===== src/rtl/seven_seg_scanner.sv =====
// Multiplexed 4-digit 7-segment scanner with BCD decode, frame-consistent shadow and per-digit blink.
// Latency: ANODE/SEG registered one cycle after scan/shadow/blink state; no backpressure, free-running.
module seven_seg_scanner #(
    parameter int REFRESH_DIV = 100000,
    parameter int BLINK_DIV   = 50000000
) (
    input  logic        MCLK,
    input  logic        RESET,
    input  logic [15:0] DIGITS,
    input  logic [1:0]  BLNK_INDEX,
    input  logic        BLNK_ENABLE,
    output logic [3:0]  ANODE,
    output logic [6:0]  SEG
);

    localparam int RW = (REFRESH_DIV > 1) ? $clog2(REFRESH_DIV) : 1;
    localparam int BW = (BLINK_DIV > 1) ? $clog2(BLINK_DIV) : 1;
    localparam logic [RW-1:0] REFRESH_LAST = RW'(REFRESH_DIV - 1);
    localparam logic [BW-1:0] BLINK_LAST   = BW'(BLINK_DIV - 1);

    logic [RW-1:0] refresh_cnt;
    logic          slot_tick;
    logic [1:0]    scan_idx;
    logic [15:0]   shadow;
    logic [BW-1:0] blink_cnt;
    logic          blink_phase;
    logic [3:0]    digit;
    logic [6:0]    seg_dec;
    logic [3:0]    anode_dec;
    logic          blank;

    assign slot_tick = (refresh_cnt == REFRESH_LAST);

    // Shadow only reloads at the end of slot 3 so a whole frame shows one value.
    always_ff @(posedge MCLK or posedge RESET) begin
        if (RESET) begin
            refresh_cnt <= '0;
            scan_idx    <= 2'd0;
            shadow      <= 16'h0000;
        end else if (slot_tick) begin
            refresh_cnt <= '0;
            scan_idx    <= scan_idx + 2'd1;
            if (scan_idx == 2'd3) begin
                shadow <= DIGITS;
            end
        end else begin
            refresh_cnt <= refresh_cnt + RW'(1);
        end
    end

    // Holding the counter at 0 while disabled guarantees a full visible phase on re-enable.
    always_ff @(posedge MCLK or posedge RESET) begin
        if (RESET) begin
            blink_cnt   <= '0;
            blink_phase <= 1'b1;
        end else if (!BLNK_ENABLE) begin
            blink_cnt   <= '0;
            blink_phase <= 1'b1;
        end else if (blink_cnt == BLINK_LAST) begin
            blink_cnt   <= '0;
            blink_phase <= ~blink_phase;
        end else begin
            blink_cnt <= blink_cnt + BW'(1);
        end
    end

    always_comb begin
        digit     = shadow[{scan_idx, 2'b00} +: 4];
        anode_dec = ~(4'b0001 << scan_idx);
        blank     = BLNK_ENABLE && !blink_phase && (BLNK_INDEX == scan_idx);
        case (digit)
            4'd0:    seg_dec = 7'b1000000;
            4'd1:    seg_dec = 7'b1111001;
            4'd2:    seg_dec = 7'b0100100;
            4'd3:    seg_dec = 7'b0110000;
            4'd4:    seg_dec = 7'b0011001;
            4'd5:    seg_dec = 7'b0010010;
            4'd6:    seg_dec = 7'b0000010;
            4'd7:    seg_dec = 7'b1111000;
            4'd8:    seg_dec = 7'b0000000;
            4'd9:    seg_dec = 7'b0010000;
            default: seg_dec = 7'b0111111;
        endcase
    end

    always_ff @(posedge MCLK or posedge RESET) begin
        if (RESET) begin
            ANODE <= 4'b1111;
            SEG   <= 7'b1111111;
        end else if (blank) begin
            ANODE <= 4'b1111;
            SEG   <= 7'b1111111;
        end else begin
            ANODE <= anode_dec;
            SEG   <= seg_dec;
        end
    end

endmodule


===== config.mk =====
export PLATFORM = ihp-sg13g2
export DESIGN_NAME = seven_seg_scanner
export DESIGN_NICKNAME = d
export VERILOG_FILES = /design/src/rtl/seven_seg_scanner.sv
export SDC_FILE = /design/constraint.sdc
export NUM_CORES = 1
export LEC_CHECK = 0
export ABC_AREA = 1
export BUFFER_PORTS_ARGS = -buffer_cell sg13g2_buf_2
export CORE_MARGIN = 24
export CORE_UTILIZATION = 25
export DETAILED_ROUTE_END_ITERATION = 16
export PLACE_DENSITY = 0.38
export RECOVER_POWER = 100
export SYNTH_ARGS = -nofsm -noshare
export SYNTH_HDL_FRONTEND = slang
export SYNTH_SLANG_ARGS = --single-unit

===== constraint.sdc =====
create_clock -name MCLK -period 2.3 [get_ports MCLK]
set_clock_uncertainty 0.05 [all_clocks]
set_input_delay 0.46 -clock MCLK [delete_from_list [all_inputs] [get_ports MCLK]]
set_output_delay 0.46 -clock MCLK [all_outputs]
set_load 0.1 [all_outputs]

===== ihp-sg13g2_excerpts/config.mk =====
# From ihp-sg13g2/config.mk (excerpt)
# A value set with ?= is a default, which the design's own settings replace.
export DONT_USE_CELLS += \
sg13g2_lgcp_1 \
sg13g2_sighold \
sg13g2_slgcp_1 \
sg13g2_dfrbp_2
export CORE_MARGIN ?= 17.5
export PLACE_DENSITY ?= 0.65
export MIN_ROUTING_LAYER    ?= Metal2
export MAX_ROUTING_LAYER    ?= Metal5

===== ihp-sg13g2_excerpts/tech.lef =====
# From ihp-sg13g2/lef/sg13g2_tech.lef (excerpt)
LAYER Metal2
  TYPE ROUTING ;
  DIRECTION VERTICAL ;
  PITCH 0.48 ;
  WIDTH 0.20 ;
END Metal2
LAYER Metal3
  TYPE ROUTING ;
  DIRECTION HORIZONTAL ;
  PITCH 0.42 ;
  WIDTH 0.20 ;
END Metal3
LAYER Metal4
  TYPE ROUTING ;
  DIRECTION VERTICAL ;
  PITCH 0.48 ;
  WIDTH 0.20 ;
END Metal4
LAYER Metal5
  TYPE ROUTING ;
  DIRECTION HORIZONTAL ;
  PITCH 0.42 ;
  WIDTH 0.20 ;
END Metal5
# From ihp-sg13g2/lef/sg13g2_stdcell.lef (excerpt)
SITE CoreSite
  CLASS CORE ;
  SIZE 0.48 BY 3.78 ;
END CoreSite

===== ihp-sg13g2_excerpts/setRC.tcl =====
# From ihp-sg13g2/setRC.tcl (excerpt)
# Resistance in kohm and capacitance in pF, per um of wire. Final timing uses extracted values instead.
set_layer_rc -layer Metal2 -resistance 2.53519E-03 -capacitance 1.69121E-04
set_layer_rc -layer Metal3 -resistance 1.54329E-03 -capacitance 1.82832E-04
set_layer_rc -layer Metal4 -resistance 6.31424E-04 -capacitance 1.66454E-04
set_layer_rc -layer Metal5 -resistance 6.84051E-04 -capacitance 8.57431E-05
set_wire_rc -signal -resistance 2.07259E-03 -capacitance 1.73072E-04
set_wire_rc -clock -resistance 2.48603E-03 -capacitance 1.44812E-04

===== ihp-sg13g2_excerpts/cells.lib =====
/* An excerpt, not the whole library; the values are those that the flow read. It holds, for a
   selection of cell families, the type with the most instances after synthesis of run 1. It also
   covers part of the worst setup path after layout of run 1. Delay tables are given for some arcs
   of that path, cut to the rows and columns near its slews and loads. Further tables are examples,
   with their first few index points only. Everything else is left out. */
/* ihp-sg13g2/lib/sg13g2_stdcell_typ_1p20V_25C.lib */
library (sg13g2_stdcell_typ_1p20V_25C) {
  delay_model : table_lookup;
  capacitive_load_unit (1,pf);
  leakage_power_unit : "1pW";
  time_unit : "1ns";
  voltage_unit : "1V";
  input_threshold_pct_fall : 50;
  input_threshold_pct_rise : 50;
  nom_temperature : 25;
  nom_voltage : 1.2;
  output_threshold_pct_fall : 50;
  output_threshold_pct_rise : 50;
  slew_lower_threshold_pct_fall : 20;
  slew_lower_threshold_pct_rise : 20;
  slew_upper_threshold_pct_fall : 80;
  slew_upper_threshold_pct_rise : 80;
  operating_conditions (sg13g2_stdcell_typ_1p20V_25C) {
    process : 1;
    temperature : 25;
    voltage : 1.2;
  }
  lu_table_template (TIMING_DELAY_7x7ds1) {
    variable_1 : input_net_transition;
    variable_2 : total_output_net_capacitance;
  }
  power_lut_template (passive_POWER_7x1ds1) {
    variable_1 : input_transition_time;
  }
  cell (sg13g2_dfrbpq_1) {
    area : 48.9888;
    cell_leakage_power : 510.516;
    pin (Q) {
      direction : "output";
      function : "IQ";
      timing () {
        related_pin : "CLK";
        timing_sense : non_unate;
        timing_type : rising_edge;
        cell_rise (TIMING_DELAY_7x7ds1) {
          index_1 ("0.0186, 0.0966");
          index_2 ("0.0234, 0.039");
          values ( \
            "0.221556, 0.264872", \
            "0.259702, 0.303134" \
          );
        }
      }
    }
    pin (CLK) {
      direction : "input";
      capacitance : 0.00276968;
      rise_capacitance : 0.00296935;
      fall_capacitance : 0.00253673;
      internal_power () {
        rise_power (passive_POWER_7x1ds1) {
          index_1 ("0.0186, 0.0966");
          values ( \
            "0.0110468, 0.0106605" \
          );
        }
      }
    }
    pin (D) {
      direction : "input";
      capacitance : 0.00141962;
      rise_capacitance : 0.00140953;
      fall_capacitance : 0.00142972;
    }
    pin (RESET_B) {
      direction : "input";
      capacitance : 0.00508666;
      rise_capacitance : 0.00509659;
      fall_capacitance : 0.00507838;
    }
    ff (IQ,IQN) {
      clear : "RESET_B'";
      clocked_on : "CLK";
      next_state : "D";
    }
  }
  cell (sg13g2_inv_1) {
    area : 5.4432;
    cell_leakage_power : 63.0032;
    pin (Y) {
      direction : "output";
      function : "!(A)";
    }
    pin (A) {
      direction : "input";
      capacitance : 0.00286745;
      rise_capacitance : 0.0029192;
      fall_capacitance : 0.00281571;
    }
  }
  cell (sg13g2_inv_8) {
    area : 18.144;
    pin (Y) {
      direction : "output";
      function : "!(A)";
      timing () {
        related_pin : "A";
        timing_sense : negative_unate;
        timing_type : combinational;
        cell_fall (TIMING_DELAY_7x7ds1) {
          index_1 ("0.0966, 0.174");
          index_2 ("0.001, 0.1872");
          values ( \
            "0.0310848, 0.117886", \
            "0.0387197, 0.151832" \
          );
        }
      }
    }
    pin (A) {
      direction : "input";
      capacitance : 0.0224507;
      rise_capacitance : 0.0228521;
      fall_capacitance : 0.0220493;
    }
  }
  cell (sg13g2_nand2_1) {
    area : 7.2576;
    pin (Y) {
      direction : "output";
      function : "!(A*B)";
      timing () {
        related_pin : "A";
        timing_sense : negative_unate;
        timing_type : combinational;
        cell_fall (TIMING_DELAY_7x7ds1) {
          index_1 ("0.0966, 0.174");
          index_2 ("0.001, 0.0234, 0.039");
          values ( \
            "0.0529312, 0.165599, 0.230177", \
            "0.0657727, 0.201198, 0.27019" \
          );
        }
      }
    }
    pin (A) {
      direction : "input";
      capacitance : 0.00288593;
      rise_capacitance : 0.00292764;
      fall_capacitance : 0.00284422;
    }
    pin (B) {
      direction : "input";
      capacitance : 0.00297812;
      rise_capacitance : 0.00309603;
      fall_capacitance : 0.0028602;
    }
  }
  cell (sg13g2_nor2_1) {
    area : 7.2576;
    cell_leakage_power : 82.9235;
    pin (Y) {
      direction : "output";
      function : "!(A+B)";
    }
    pin (A) {
      direction : "input";
      capacitance : 0.00304068;
      rise_capacitance : 0.00301218;
      fall_capacitance : 0.00306918;
    }
    pin (B) {
      direction : "input";
      capacitance : 0.00291906;
      rise_capacitance : 0.00299277;
      fall_capacitance : 0.00284534;
    }
  }
  cell (sg13g2_nor2b_2) {
    area : 12.7008;
    pin (Y) {
      direction : "output";
      function : "!(A+!B_N)";
      timing () {
        related_pin : "B_N";
        timing_sense : positive_unate;
        timing_type : combinational;
        cell_rise (TIMING_DELAY_7x7ds1) {
          index_1 ("0.0186, 0.0966");
          index_2 ("0.001, 0.0468, 0.078");
          values ( \
            "0.0785573, 0.213982, 0.30378", \
            "0.116584, 0.252127, 0.34221" \
          );
        }
      }
    }
    pin (A) {
      direction : "input";
      capacitance : 0.00567165;
      rise_capacitance : 0.00582798;
      fall_capacitance : 0.00551533;
    }
    pin (B_N) {
      direction : "input";
      capacitance : 0.00268047;
      rise_capacitance : 0.00272502;
      fall_capacitance : 0.00263592;
    }
  }
  cell (sg13g2_nor3_2) {
    area : 16.3296;
    pin (Y) {
      direction : "output";
      function : "!(A+B+C)";
      timing () {
        related_pin : "A";
        timing_sense : negative_unate;
        timing_type : combinational;
        cell_rise (TIMING_DELAY_7x7ds1) {
          index_1 ("0.0186, 0.0966");
          index_2 ("0.001, 0.0468, 0.078");
          values ( \
            "0.0698204, 0.274513, 0.411829", \
            "0.0948904, 0.301871, 0.439684" \
          );
        }
      }
    }
    pin (A) {
      direction : "input";
      capacitance : 0.00575969;
      rise_capacitance : 0.00569391;
      fall_capacitance : 0.00582547;
    }
    pin (B) {
      direction : "input";
      capacitance : 0.0057518;
      rise_capacitance : 0.00575015;
      fall_capacitance : 0.00575344;
    }
    pin (C) {
      direction : "input";
      capacitance : 0.00557185;
      rise_capacitance : 0.00574315;
      fall_capacitance : 0.00540054;
    }
  }
}

== Word-level counts from Yosys, hierarchy flattened ==
Memories as Yosys holds them, arrays and structs flattened.
Index checks and enable logic that the tools add are counted.

* Memories: 1
* Word-level logic and storage cells: 31
* Bits of input ports: 21
* Output and inout bits: 11
* ROM bits: 112
* Register bits: 73

* Mux-type cells: 7
* Eq/ne operators: 5
* Reductions and logical operators: 4
* Shifts and indexed selects: 2
* Add/sub/neg operators: 3
* Bitwise operators: 2

{| class="wikitable"
|+ Memory list
! name !! depth !! bits a word !! read ports !! clocked after memory_dff !! wr ports !! RTL line !! RTL
|-
| (no name shown) || 16 || 7 || 1 || 0 || 0 || 71 || <nowiki>case (digit)</nowiki>
|}

{| class="wikitable"
|+ Operators with widths
! operator !! count
|-
| 2-to-1 mux 26 bit || 2
|-
| adder 26 x 1 -> 26 bit (second input constant) || 1
|-
| equality test 26 bit (second input constant) || 1
|-
| adder 17 x 1 -> 17 bit (second input constant) || 1
|-
| equality test 17 bit (second input constant) || 1
|-
| 2-to-1 mux 17 bit || 1
|-
| variable part select 16 x 5 -> 4 bit || 1
|-
| 2-to-1 mux 7 bit || 1
|-
| 2-to-1 mux 4 bit || 1
|-
| NOT 4 bit || 1
|-
| << shifter 1 x 2 -> 4 bit (first input constant) || 1
|-
| adder 2 x 1 -> 2 bit (second input constant) || 1
|-
| equality test 2 bit || 1
|-
| equality test 2 bit (second input constant) || 1
|-
| logical AND 1 bit || 2
|-
| 2-to-1 mux 1 bit || 2
|-
| inequality test 2 x 1 -> 1 bit (second input constant) || 1
|-
| AND reduction 2 bit || 1
|-
| logical NOT 1 bit || 1
|-
| NOT 1 bit || 1
|}

== Logic depth before layout (Yosys ltp) ==
Gate-level depths: netlist of run 1.

* Depth in word-level cells: 4
* Gate-level depth with buffers: 16
* Mapped depth without buffers: 16

== Worst setup path before layout of run 1 ==
Ideal clock, no wire load.

* Path type: register to register
* Start: reg blink_cnt[2]
* End: reg blink_cnt[25]
* Arrival: 1,643 ps
* Data required time: 2,131 ps
* Cell stages (with the launch flop): 12
* Path buffers: 0
* Library setup time: 119 ps
* Period minus slack after synthesis: 1,812 ps
* Setup slack: 488 ps
* Cells stage by stage: dfrbpq_1 inv_8 nor3_2 nand4_1 nor3_2 nand4_1 nor3_2 nand4_1 nor3_2 nand2_2 nand2_2 nor2b_2

* Longest elaborated chain between the ends: 3
* Elaborated cells on any way between the ends: 4
* Those cells by class: 1 x add/sub; 1 x eq/ne; 2 x mux

{| class="wikitable"
|+ RTL lines
! what !! RTL line !! RTL
|-
| start, declared || 25 || <nowiki>logic [BW-1:0] blink_cnt;</nowiki>
|-
| start signal, assigned || 63 || <nowiki>blink_cnt <= blink_cnt + BW'(1);</nowiki>
|-
| adder 26 x 1 -> 26 bit or equality test 26 bit (tied branches) || 63, 59 ||
|-
| 2-to-1 mux 26 bit (*) || 59 || <nowiki>end else if (blink_cnt == BLINK_LAST) begin</nowiki>
|-
| 2-to-1 mux 26 bit (*) || 56 || <nowiki>end else if (!BLNK_ENABLE) begin</nowiki>
|}

Every way passes the cells marked *; elsewhere a longest branch is shown, timed or not.
A chain may end at the register's enable or synchronous reset.

== Worst setup path in the final report of run 1 ==
Same ends and word-level chain as after synthesis.

== The excerpt's cells in the synthesized netlist of run 1 ==
{| class="wikitable"
|+ Cells by type
! cell !! count !! area of all instances (um^2)
|-
| dfrbpq_1 || 73 || 3,576.2
|-
| inv_1 || 61 || 332.0
|-
| nor2_1 || 47 || 341.1
|-
| nand2_1 || 36 || 261.3
|-
| nor3_2 || 4 || 65.3
|-
| inv_8 || 1 || 18.1
|-
| nor2b_2 || 1 || 12.7
|-
| other types (18) || 124 || 1,393.3
|-
| total || 347 || 6,000.1
|}

== Cell delays on the worst setup path of the routed design of run 1 ==
Loads are pin plus wire capacitance. Wire resistance can move a delay away from a plain table lookup.

* Path type: register to register
* Clock arrival at the launching flip-flop: 0.2876 ns

{| class="wikitable"
|+ Arcs
! cell !! pins !! edge in and out !! input wire delay (ns) !! input transition (ns) !! load (pF) !! cell delay (ns)
|-
| dfrbpq_1 || CLK to Q || rise to rise || 0.0000 || 0.0273 || 0.0265 || 0.2344
|-
| inv_8 || A to Y || rise to fall || 0.0001 || 0.1134 || 0.0101 || 0.0372
|-
| nor3_2 || A to Y || fall to rise || 0.0001 || 0.0250 || 0.0169 || 0.1428
|-
| nand4_1 || A to Y || rise to fall || 0.0003 || 0.1393 || 0.0159 || 0.2225
|-
| nor3_2 || C to Y || fall to rise || 0.0001 || 0.2114 || 0.0159 || 0.1664
|-
| nand4_1 || A to Y || rise to fall || 0.0002 || 0.1528 || 0.0181 || 0.2466
|-
| nor3_2 || C to Y || fall to rise || 0.0002 || 0.2355 || 0.0221 || 0.2044
|-
| nand4_1 || A to Y || rise to fall || 0.0003 || 0.1917 || 0.0123 || 0.2080
|-
| nor3_2 || C to Y || fall to rise || 0.0002 || 0.1832 || 0.0165 || 0.1634
|-
| nand2_1 || A to Y || rise to fall || 0.0002 || 0.1522 || 0.0102 || 0.1149
|-
| nand2_2 || A to Y || fall to rise || 0.0001 || 0.0888 || 0.0037 || 0.0422
|-
| nor2b_2 || B_N to Y || rise to rise || 0.0000 || 0.0318 || 0.0031 || 0.0912
|}

* Arrival: 2.1630 ns
* Data required time: 2.4182 ns
* Setup slack: 0.2552 ns

==> results.sh, run 1 <==
export IMPL_outcome="finished, violations left"
export IMPL_failed_checks="fanout limit"
export IMPL_setup_viol=0
export IMPL_rrSetupSlack_ps=260
export IMPL_grt_pass1_vias=2625
export IMPL_hold_violations=0
export IMPL_seqPwrFrac=0.521
export IMPL_vias=2388
export IMPL_grt_usage=0.0352
export IMPL_route_metal4_wl_um=10
export IMPL_final_setup_tns_ps=0
export IMPL_p_per_area_nw_per_um2=464
export IMPL_h_tree_depth=4
export IMPL_drc=0
export IMPL_cellLeakagePower_nw=1050
export IMPL_clock_path_buffers=2
export IMPL_yosysMostFrequentCell="dfrbpq_1"
export IMPL_start_util=0.257
export IMPL_wl_metal3_um=4710
export IMPL_ctsRootBufferMaster="buf_8"
export IMPL_place_ws_ps=283
export IMPL_place_gp_congestion=0.482
export IMPL_drtAntennaViolNets=0
export IMPL_syn_num_nets=368
export IMPL_maxSlewHeadroom=0.830
export IMPL_fp_dieW_um=203
export IMPL_overflow=0
export IMPL_syn_avg_cell_area_um2=17.3
export IMPL_drt_total_wl_um=10200
export IMPL_grt_pass1_wl_um=16400
export IMPL_critPathArrivalTime_ps=2160
export IMPL_required_ps=2420
export IMPL_die_h_um=203
export IMPL_fillCellCount=1559
export IMPL_hold_path_depth=1
export IMPL_core_um2=23400
export IMPL_clock_latency_ps=290
export IMPL_area_growth_pct=19.4
export IMPL_ys_seq_area_frac=0.596
export IMPL_final_period_utilization=0.889
export IMPL_p_int_w=0.00280
export IMPL_post_route_min_period_ps=2040
export IMPL_dp_cells=392
export IMPL_synth_cells=347
export IMPL_r2r_cells=11
export IMPL_swShare=0.157
export IMPL_crit_fanout=4
export IMPL_crit_type="flop to flop"
export IMPL_ys_flop_type="dfrbpq_1"
export IMPL_synth_area_um2=6000
export IMPL_first_pass_iters=4
export IMPL_synthTopCellsByCount="dfrbpq_1 (73), inv_1 (61), nor2_1 (47)"
export IMPL_antenna_cells=0
export IMPL_taps=0
export IMPL_die_area_um2=41200
export IMPL_yosysTopAreaCell="dfrbpq_1"
export IMPL_regToRegEndpoint="blink_cnt[25]"
export IMPL_irDropWorstVdd_mv=10.3
export IMPL_synth_seq_cells=73
export IMPL_post_drt_wl_per_cell_um=24.4
export IMPL_core_rowCount=40
export IMPL_drt_iter0_markers=63
export IMPL_clock_fmax_mhz=489
export IMPL_worstHoldStart="refresh_cnt[1]"
export IMPL_stdcell_count=418
export IMPL_metal2_length_um=5470
export IMPL_hold_slack_ps=223
export IMPL_cts_inserted_buffers=17
export IMPL_drive_gt1_frac=0.112
export IMPL_cts_sinks=73
export IMPL_via_per_inst=5.71
export IMPL_cp_start_kind="flop"
export IMPL_hold_class="flop to flop"
export IMPL_endpoint_kind="flop"
export IMPL_antenna_found_initial=0
export IMPL_place_hpwl_um=7830
export IMPL_cts_hold_buf=0
export IMPL_ys_top_cells_by_area="dfrbpq_1 (60%), nor2_1 (5.7%), inv_1 (5.5%), mux2_1 (4.8%), nand2_1 (4.4%)"
export IMPL_power_switching_w=0.000521
export IMPL_rsz0062_at_grt="false"
export IMPL_clkPwrFrac=0.447
export IMPL_pin_count=32
export IMPL_worstMarginPinSlew_ps=426
export IMPL_grt_max_degree=17
export IMPL_maxCapViolCount=0
export IMPL_yosysTopAreaCellShare=0.596
export IMPL_num_nets_final=434
export IMPL_r2r_start="blink_cnt[2]"
export IMPL_setup_slack_ps=255
export IMPL_synth_cell_types=25
export IMPL_hold_end="refresh_cnt[1]"
export IMPL_portBuffers=31
export IMPL_highest_layer="Metal4"
export IMPL_power_frac_comb=0.031
export IMPL_clk_pin_slew_ps=30
export IMPL_drv_fanout=1
export IMPL_ys_warn_count=1
export IMPL_cts_tree="built"
export IMPL_report_final_slew_viol_count=0
## per-layer routing
layer,vias to the layer above,global-route usage
Metal1,1322,-
Metal2,1060,0.0810
Metal3,6,0.0617
Metal5,-,0
Metal4,0,0
## critical path, stage by stage (launching register included)
cell,delay [ps]
dfrbpq_1,230
inv_8,40
nor3_2,140
nand4_1,220
nor3_2,170
nand4_1,250
nor3_2,200
nand4_1,210
nor3_2,160
nand2_1,110
nand2_2,40
nor2b_2,90
## cell families after synthesis
family / Yosys count / synth area share
simple gates: 157 / 0.227
compound gates: 25 / 0.0390
flops: 73 / 0.596
mux: 16 / 0.0484
buf+inv: 64 / 0.0608
xor+xnor: 12 / 0.0290
## worst max path at each step
stage	start	to	slack, ps
3_5_place_dp	blink_cnt[2]	blink_cnt[25]	280
4_1_cts	blink_cnt[2]	blink_cnt[25]	260
5_1_grt	blink_cnt[2]	blink_cnt[25]	20
6_report	blink_cnt[2]	blink_cnt[25]	260
3_3_place_gp	blink_cnt[2]	blink_cnt[25]	320
2_1_floorplan	RESET	ANODE[0]	310
## through the flow
| stage | instance area (um2) | utilization | total power (W) |
|---|---|---|---|
| floorplan | 6000 | - | 0.00182 |
| global placement | 6390 | 0.273 | 0.00186 |
| detailed placement | 6390 | 0.273 | 0.00186 |
| CTS | 7180 | 0.307 | 0.00336 |
| global route | 7170 | 0.307 | 0.00342 |
| finish | 7170 | 0.307 | 0.00332 |
## placed cells by master, fill, tap and decap left out, types with 8 or more instances in the layout
cell type,instances
a21oi_1,13
buf_1,30
buf_16,16
buf_2,19
dfrbpq_1,73
inv_1,68
mux2_1,16
nand2_1,36
nand3_1,11
nand4_1,8
nor2_1,47
nor3_1,27
o21ai_1,8
xnor2_1,9
## sequential cells by signal (all words and copies together), names as in the netlist
register,count
blink_phase,1
shadow,16
blink_cnt,26
SEG,7
refresh_cnt,17
scan_idx,2
ANODE,4
## what timing repair did
item                                    CTS  global route
gates resized for setup                   0             2
setup buffers                             0             2
endpoints found under the setup margin    0             1
## cell type report
type	instances	area [um2]	share of cell area
clock buffer	17	749	0.105
clock inverter	7	38.1	0.00532
inverter	62	350	0.0489
multi-input combinational	210	2060	0.288
sequential	73	3580	0.499
timing repair buffer	49	390	0.0544
## power by group through the flow
stage | sequential, W | clock (W) | combinational, W
finish | 0.00173 | 0.00149 | 0.000104
global route | 0.00173 | 0.00157 | 0.000114
CTS | 0.00173 | 0.00152 | 0.000110
detailed placement | 0.00175 | 0 | 0.000109
global placement | 0.00175 | 0 | 0.000110
floorplan | 0.00175 | 0 | 0.0000729
Power figures use the tool's default switching activity.
==> run 2, diff against run 1 <==
--- a/config.mk
+++ b/config.mk
@@ -7,7 +7,7 @@
 export LEC_CHECK = 0
 export ABC_AREA = 1
 export BUFFER_PORTS_ARGS = -buffer_cell sg13g2_buf_2
-export CORE_MARGIN = 24
+export CORE_MARGIN = 18
 export CORE_UTILIZATION = 25
 export DETAILED_ROUTE_END_ITERATION = 16
 export PLACE_DENSITY = 0.38
==> results.sh, run 2 (synthesis results as in run 1) <==
export IMPL_outcome="finished, violations left"
export IMPL_failed_checks="fanout limit"
export IMPL_maxSlewHeadroom=0.831
export IMPL_place_gp_congestion=0.494
export IMPL_mostFrequentLayoutCell="dfrbpq_1"
export IMPL_post_cts_setup_buffer_count=0
export IMPL_drtAntennaViolNets=0
export IMPL_required_ps=2430
export IMPL_cts_inserted_buffers=17
export IMPL_clk_pin_slew_ps=30
export IMPL_crit_type="flop to flop"
export IMPL_rsz0062_at_grt="false"
export IMPL_die_area_um2=36500
export IMPL_top_regs="blink_cnt: 26 flops, refresh_cnt: 17 flops, shadow: 16 flops"
export IMPL_crit_path_frequent_cell="nor3_2"
export IMPL_start_util=0.257
export IMPL_p_per_area_nw_per_um2=463
export IMPL_cts_sinks=73
export IMPL_ctsRootBufferMaster="buf_8"
export IMPL_post_drt_wl_per_cell_um=23.5
export IMPL_post_route_min_period_ps=2010
export IMPL_hold_class="flop to flop"
export IMPL_vias=2361
export IMPL_largest_reg_flops=26
export IMPL_num_nets_final=434
export IMPL_drt_total_wl_um=9840
export IMPL_area_growth_pct=19.3
export IMPL_h_tree_depth=4
export IMPL_place_hpwl_um=7600
export IMPL_hold_violations=0
export IMPL_die_h_um=191
export IMPL_setup_slack_ps=289
export IMPL_cp_start_kind="flop"
export IMPL_clock_latency_ps=300
export IMPL_antenna_found_initial=0
export IMPL_report_final_slew_viol_count=0
export IMPL_via_per_inst=5.65
export IMPL_worstPathCellList="nand2_1 > nor3_2 > nand4_1 > nor3_2 > nand4_1 > nor3_2 > nand4_1 > nor3_2 > nand2_2 > nand2_2 > nor2b_2"
export IMPL_dp_cells=392
export IMPL_grt_max_degree=17
export IMPL_cts_hold_buf=0
export IMPL_endpoint_kind="flop"
export IMPL_cellLeakagePower_nw=1040
export IMPL_cp_num_buf_inv=0
export IMPL_place_ws_ps=284
export IMPL_top_register="blink_cnt"
export IMPL_fillCellCount=1573
export IMPL_antenna_cells=0
export IMPL_clock_path_buffers=2
export IMPL_final_period_utilization=0.874
export IMPL_pin_count=32
export IMPL_cts_tree="built"
export IMPL_final_setup_tns_ps=0
export IMPL_worstMarginPinSlew_ps=424
export IMPL_final_cell_mix="dfrbpq_1 (73), inv_1 (68), nor2_1 (47)"
export IMPL_critPathArrivalTime_ps=2140
export IMPL_irDropWorstVdd_mv=4.14
export IMPL_core_rowCount=40
export IMPL_overflow=0
export IMPL_clock_fmax_mhz=497
export IMPL_drv_fanout=1
export IMPL_first_pass_iters=4
export IMPL_grt_pass1_vias=2673
export IMPL_drive_gt1_frac=0.108
export IMPL_maxCapViolCount=0
export IMPL_grt_pass1_wl_um=16200
export IMPL_cpMaxStageDelayCell="nand4_1"
export IMPL_grt_usage=0.0406
export IMPL_drc=0
export IMPL_cpPeakStageDelay_ps=250
export IMPL_crit_fanout=4
export IMPL_cts_repair_resized=0
export IMPL_multi_input_area_um2=2060
export IMPL_setup_viol=0
export IMPL_register_area_um2=3580
export IMPL_critical_path_top_delay_family="simple AND/OR/NAND/NOR gates"
export IMPL_drt_iter0_markers=90
export IMPL_taps=0
export IMPL_core_um2=23400
export IMPL_portBuffers=31
export IMPL_fp_dieW_um=191
export IMPL_stdcell_count=418
## run 2: cell count changes in the layout (fill, tap and decap cells not counted)
| cell | change |
|---|---|
| nand2_1 | +1 |
| nor2b_2 | -1 |
| nor2b_1 | +1 |
| nand2_2 | -1 |
## run 2: power by group
part / internal, W / switching (W)
combinational: 0.0000294 / 0.0000743
clock: 0.00105 / 0.000431
sequential: 0.00172 / 0.00000769
total: 0.00280 / 0.000513
## run 2: worst paths after layout
path / startpoint / endpoint / slack, ps / cells after the start
max: blink_cnt[0] / blink_cnt[25] / 290 / 11
min: blink_cnt[0] / blink_cnt[0] / 220 / 1
max reg2reg: blink_cnt[0] / blink_cnt[25] / 290 / 11
min reg2reg: blink_cnt[0] / blink_cnt[0] / 220 / 1
max in group asynchronous: RESET / blink_cnt[18] / 1230 / 4
min in group asynchronous: RESET / refresh_cnt[10] / 440 / 2
## run 2: final cells by class
cell class	instances	share of cell area
Clock buffer	17	0.105
Clock inverter	7	0.00532
Inverter	62	0.0489
Multi-Input combinational cell	210	0.287
Sequential cell	73	0.499
Timing Repair Buffer	49	0.0545
## run 2: stage by stage
step | cell area, um2 | total power, W | util | hold slack, ps
after floorplan | 6000 | 0.00182 | - | 198
after global placement | 6380 | 0.00186 | 0.273 | 208
after detailed placement | 6380 | 0.00186 | 0.273 | 214
after CTS | 7170 | 0.00336 | 0.307 | 222
after global routing | 7160 | 0.00341 | 0.306 | 236
final | 7160 | 0.00332 | 0.306 | 216
## run 2: per-layer routing
metal   wire (um)  global-route usage
Metal5          0                   0
Metal4          0                   0
Metal3       4820              0.0728
Metal2       5020              0.0912
==> run 3, diff against run 2 <==
--- a/config.mk
+++ b/config.mk
@@ -7,6 +7,7 @@
 export LEC_CHECK = 0
 export ABC_AREA = 1
 export BUFFER_PORTS_ARGS = -buffer_cell sg13g2_buf_2
+export CORE_ASPECT_RATIO = 2
 export CORE_MARGIN = 18
 export CORE_UTILIZATION = 25
 export DETAILED_ROUTE_END_ITERATION = 16
==> results.sh, run 3 (synthesis results as in run 1) <==
export IMPL_cts_hold_buf=0
export IMPL_critPathArrivalTime_ps=2220
export IMPL_post_drt_wl_per_cell_um=25.4
export IMPL_cts_sinks=73
export IMPL_grt_usage=0.0422
export IMPL_drive_gt1_frac=0.107
export IMPL_area_growth_pct=19.4
export IMPL_worstHoldStart="refresh_cnt[0]"
export IMPL_clk_pin_slew_ps=30
export IMPL_regToRegEndpoint="blink_cnt[25]"
export IMPL_ctsRootBufferMaster="buf_8"
export IMPL_hold_class="flop to flop"
export IMPL_setup_viol=0
export IMPL_setup_slack_ps=208
export IMPL_cpPeakStageDelay_ps=280
export IMPL_grt_pass1_vias=2511
export IMPL_cellLeakagePower_nw=1050
export IMPL_endpoint_kind="flop"
export IMPL_hold_end="refresh_cnt[0]"
export IMPL_via_per_inst=5.74
export IMPL_largest_reg_flops=26
export IMPL_fp_dieW_um=146
export IMPL_drv_fanout=1
export IMPL_clock_latency_ps=290
export IMPL_final_period_utilization=0.910
export IMPL_maxSlewHeadroom=0.830
export IMPL_overflow=0
export IMPL_drc=0
export IMPL_outcome="finished, violations left"
export IMPL_worstMarginPinSlew_ps=425
export IMPL_post_route_min_period_ps=2090
export IMPL_portBuffers=31
export IMPL_top_register="blink_cnt"
export IMPL_antenna_cells=0
export IMPL_top_regs="blink_cnt: 26 flops, refresh_cnt: 17 flops, shadow: 16 flops"
export IMPL_num_nets_final=435
export IMPL_die_h_um=255
export IMPL_cp_start_kind="flop"
export IMPL_crit_type="flop to flop"
export IMPL_clock_path_buffers=2
export IMPL_place_hpwl_um=8340
export IMPL_hold_path_depth=1
export IMPL_vias=2406
export IMPL_core_rowCount=57
export IMPL_drt_iter0_markers=106
export IMPL_cts_inserted_buffers=17
export IMPL_r2r_cells=11
export IMPL_hold_slack_ps=215
export IMPL_start_util=0.256
export IMPL_final_setup_tns_ps=0
export IMPL_core_um2=23500
export IMPL_stdcell_count=419
export IMPL_grt_pass1_wl_um=16700
export IMPL_r2r_start="blink_cnt[2]"
export IMPL_cts_tree="built"
export IMPL_cp_num_buf_inv=1
export IMPL_failed_checks="fanout limit"
export IMPL_h_tree_depth=4
export IMPL_place_ws_ps=285
export IMPL_p_per_area_nw_per_um2=463
export IMPL_required_ps=2420
export IMPL_irDropWorstVdd_mv=5.03
export IMPL_worstPathCellList="inv_8 > nor3_2 > nand4_1 > nor3_2 > nand4_1 > nor3_2 > nand4_1 > nor3_1 > nand2_2 > nand2_1 > nor2b_2"
export IMPL_crit_fanout=4
export IMPL_post_route_util=0.305
export IMPL_drtAntennaViolNets=0
export IMPL_maxCapViolCount=0
export IMPL_place_gp_congestion=0.493
export IMPL_final_cell_mix="dfrbpq_1 (73), inv_1 (68), nor2_1 (47)"
export IMPL_clock_fmax_mhz=478
export IMPL_mostFrequentLayoutCell="dfrbpq_1"
export IMPL_first_pass_iters=4
export IMPL_dp_cells=393
export IMPL_hold_violations=0
export IMPL_rsz0062_at_grt="false"
export IMPL_antenna_found_initial=0
export IMPL_pin_count=32
export IMPL_critical_path_top_delay_family="simple AND/OR/NAND/NOR gates"
export IMPL_rrSetupSlack_ps=210
export IMPL_drt_total_wl_um=10600
export IMPL_report_final_slew_viol_count=0
export IMPL_cpMaxStageDelayCell="nor3_1"
export IMPL_grt_max_degree=17
export IMPL_die_area_um2=37100
export IMPL_taps=0
-- run 3: changes by cell type in the layout (fill, tap and decap cells not counted) --
cell	change
nor3_2	-1
buf_1	+1
nand2_2	+1
nor3_1	+1
nand2_1	-1
-- run 3: metrics by stage --
stage,area (um2),power [W]
detailed placement,6390,0.00185
CTS,7180,0.00336
global placement,6390,0.00185
finish,7160,0.00332
global route,7160,0.00342
floorplan,6000,0.00182
-- run 3: repair_timing --
| action | CTS | global route |
|---|---|---|
| setup buffers | 0 | 2 |
| endpoints found under the setup margin | 0 | 1 |
| gates resized for setup | 0 | 1 |
-- run 3: worst max path at each step --
| stage | cells after the start | to | from | slack [ps] |
|---|---|---|---|---|
| after floorplan | 1 | ANODE[0] | RESET | 310 |
| after CTS | 16 | refresh_cnt[16] | refresh_cnt[0] | 270 |
| after detailed placement | 16 | refresh_cnt[16] | refresh_cnt[0] | 290 |
| after global routing | 11 | blink_cnt[25] | blink_cnt[2] | 20 |
| after global placement | 16 | refresh_cnt[16] | refresh_cnt[0] | 340 |
| final | 11 | blink_cnt[25] | blink_cnt[2] | 210 |
-- run 3: worst register-to-register path, stage by stage, from the launching register on --
cell	delay, ps
dfrbpq_1	240
inv_8	40
nor3_2	140
nand4_1	220
nor3_2	170
nand4_1	240
nor3_2	200
nand4_1	160
nor3_1	280
nand2_2	110
nand2_1	50
nor2b_2	90
-- run 3: final cells by class --
| class | instances | area [um2] |
|---|---|---|
| Clock buffer | 17 | 749 |
| Clock inverter | 7 | 38.1 |
| Fill cell | 1563 | 16300 |
| Inverter | 62 | 350 |
| Multi-Input combinational cell | 210 | 2050 |
| Sequential cell | 73 | 3580 |
| Timing Repair Buffer | 50 | 397 |
-- run 3: report_power, final --
group | switching (W) | internal (W)
clock network | 0.000434 | 0.00105
registers | 0.00000780 | 0.00172
logic | 0.0000741 | 0.0000297
-- run 3: layer usage --
layer	global-route usage	wire length (um)	share of wire	up-vias
Metal5	0	0	0	-
Metal4	0.00111	230	0.022	0
Metal3	0.0589	4140	0.39	32
Metal2	0.116	6280	0.59	1050
Metal1	-	-	-	1324
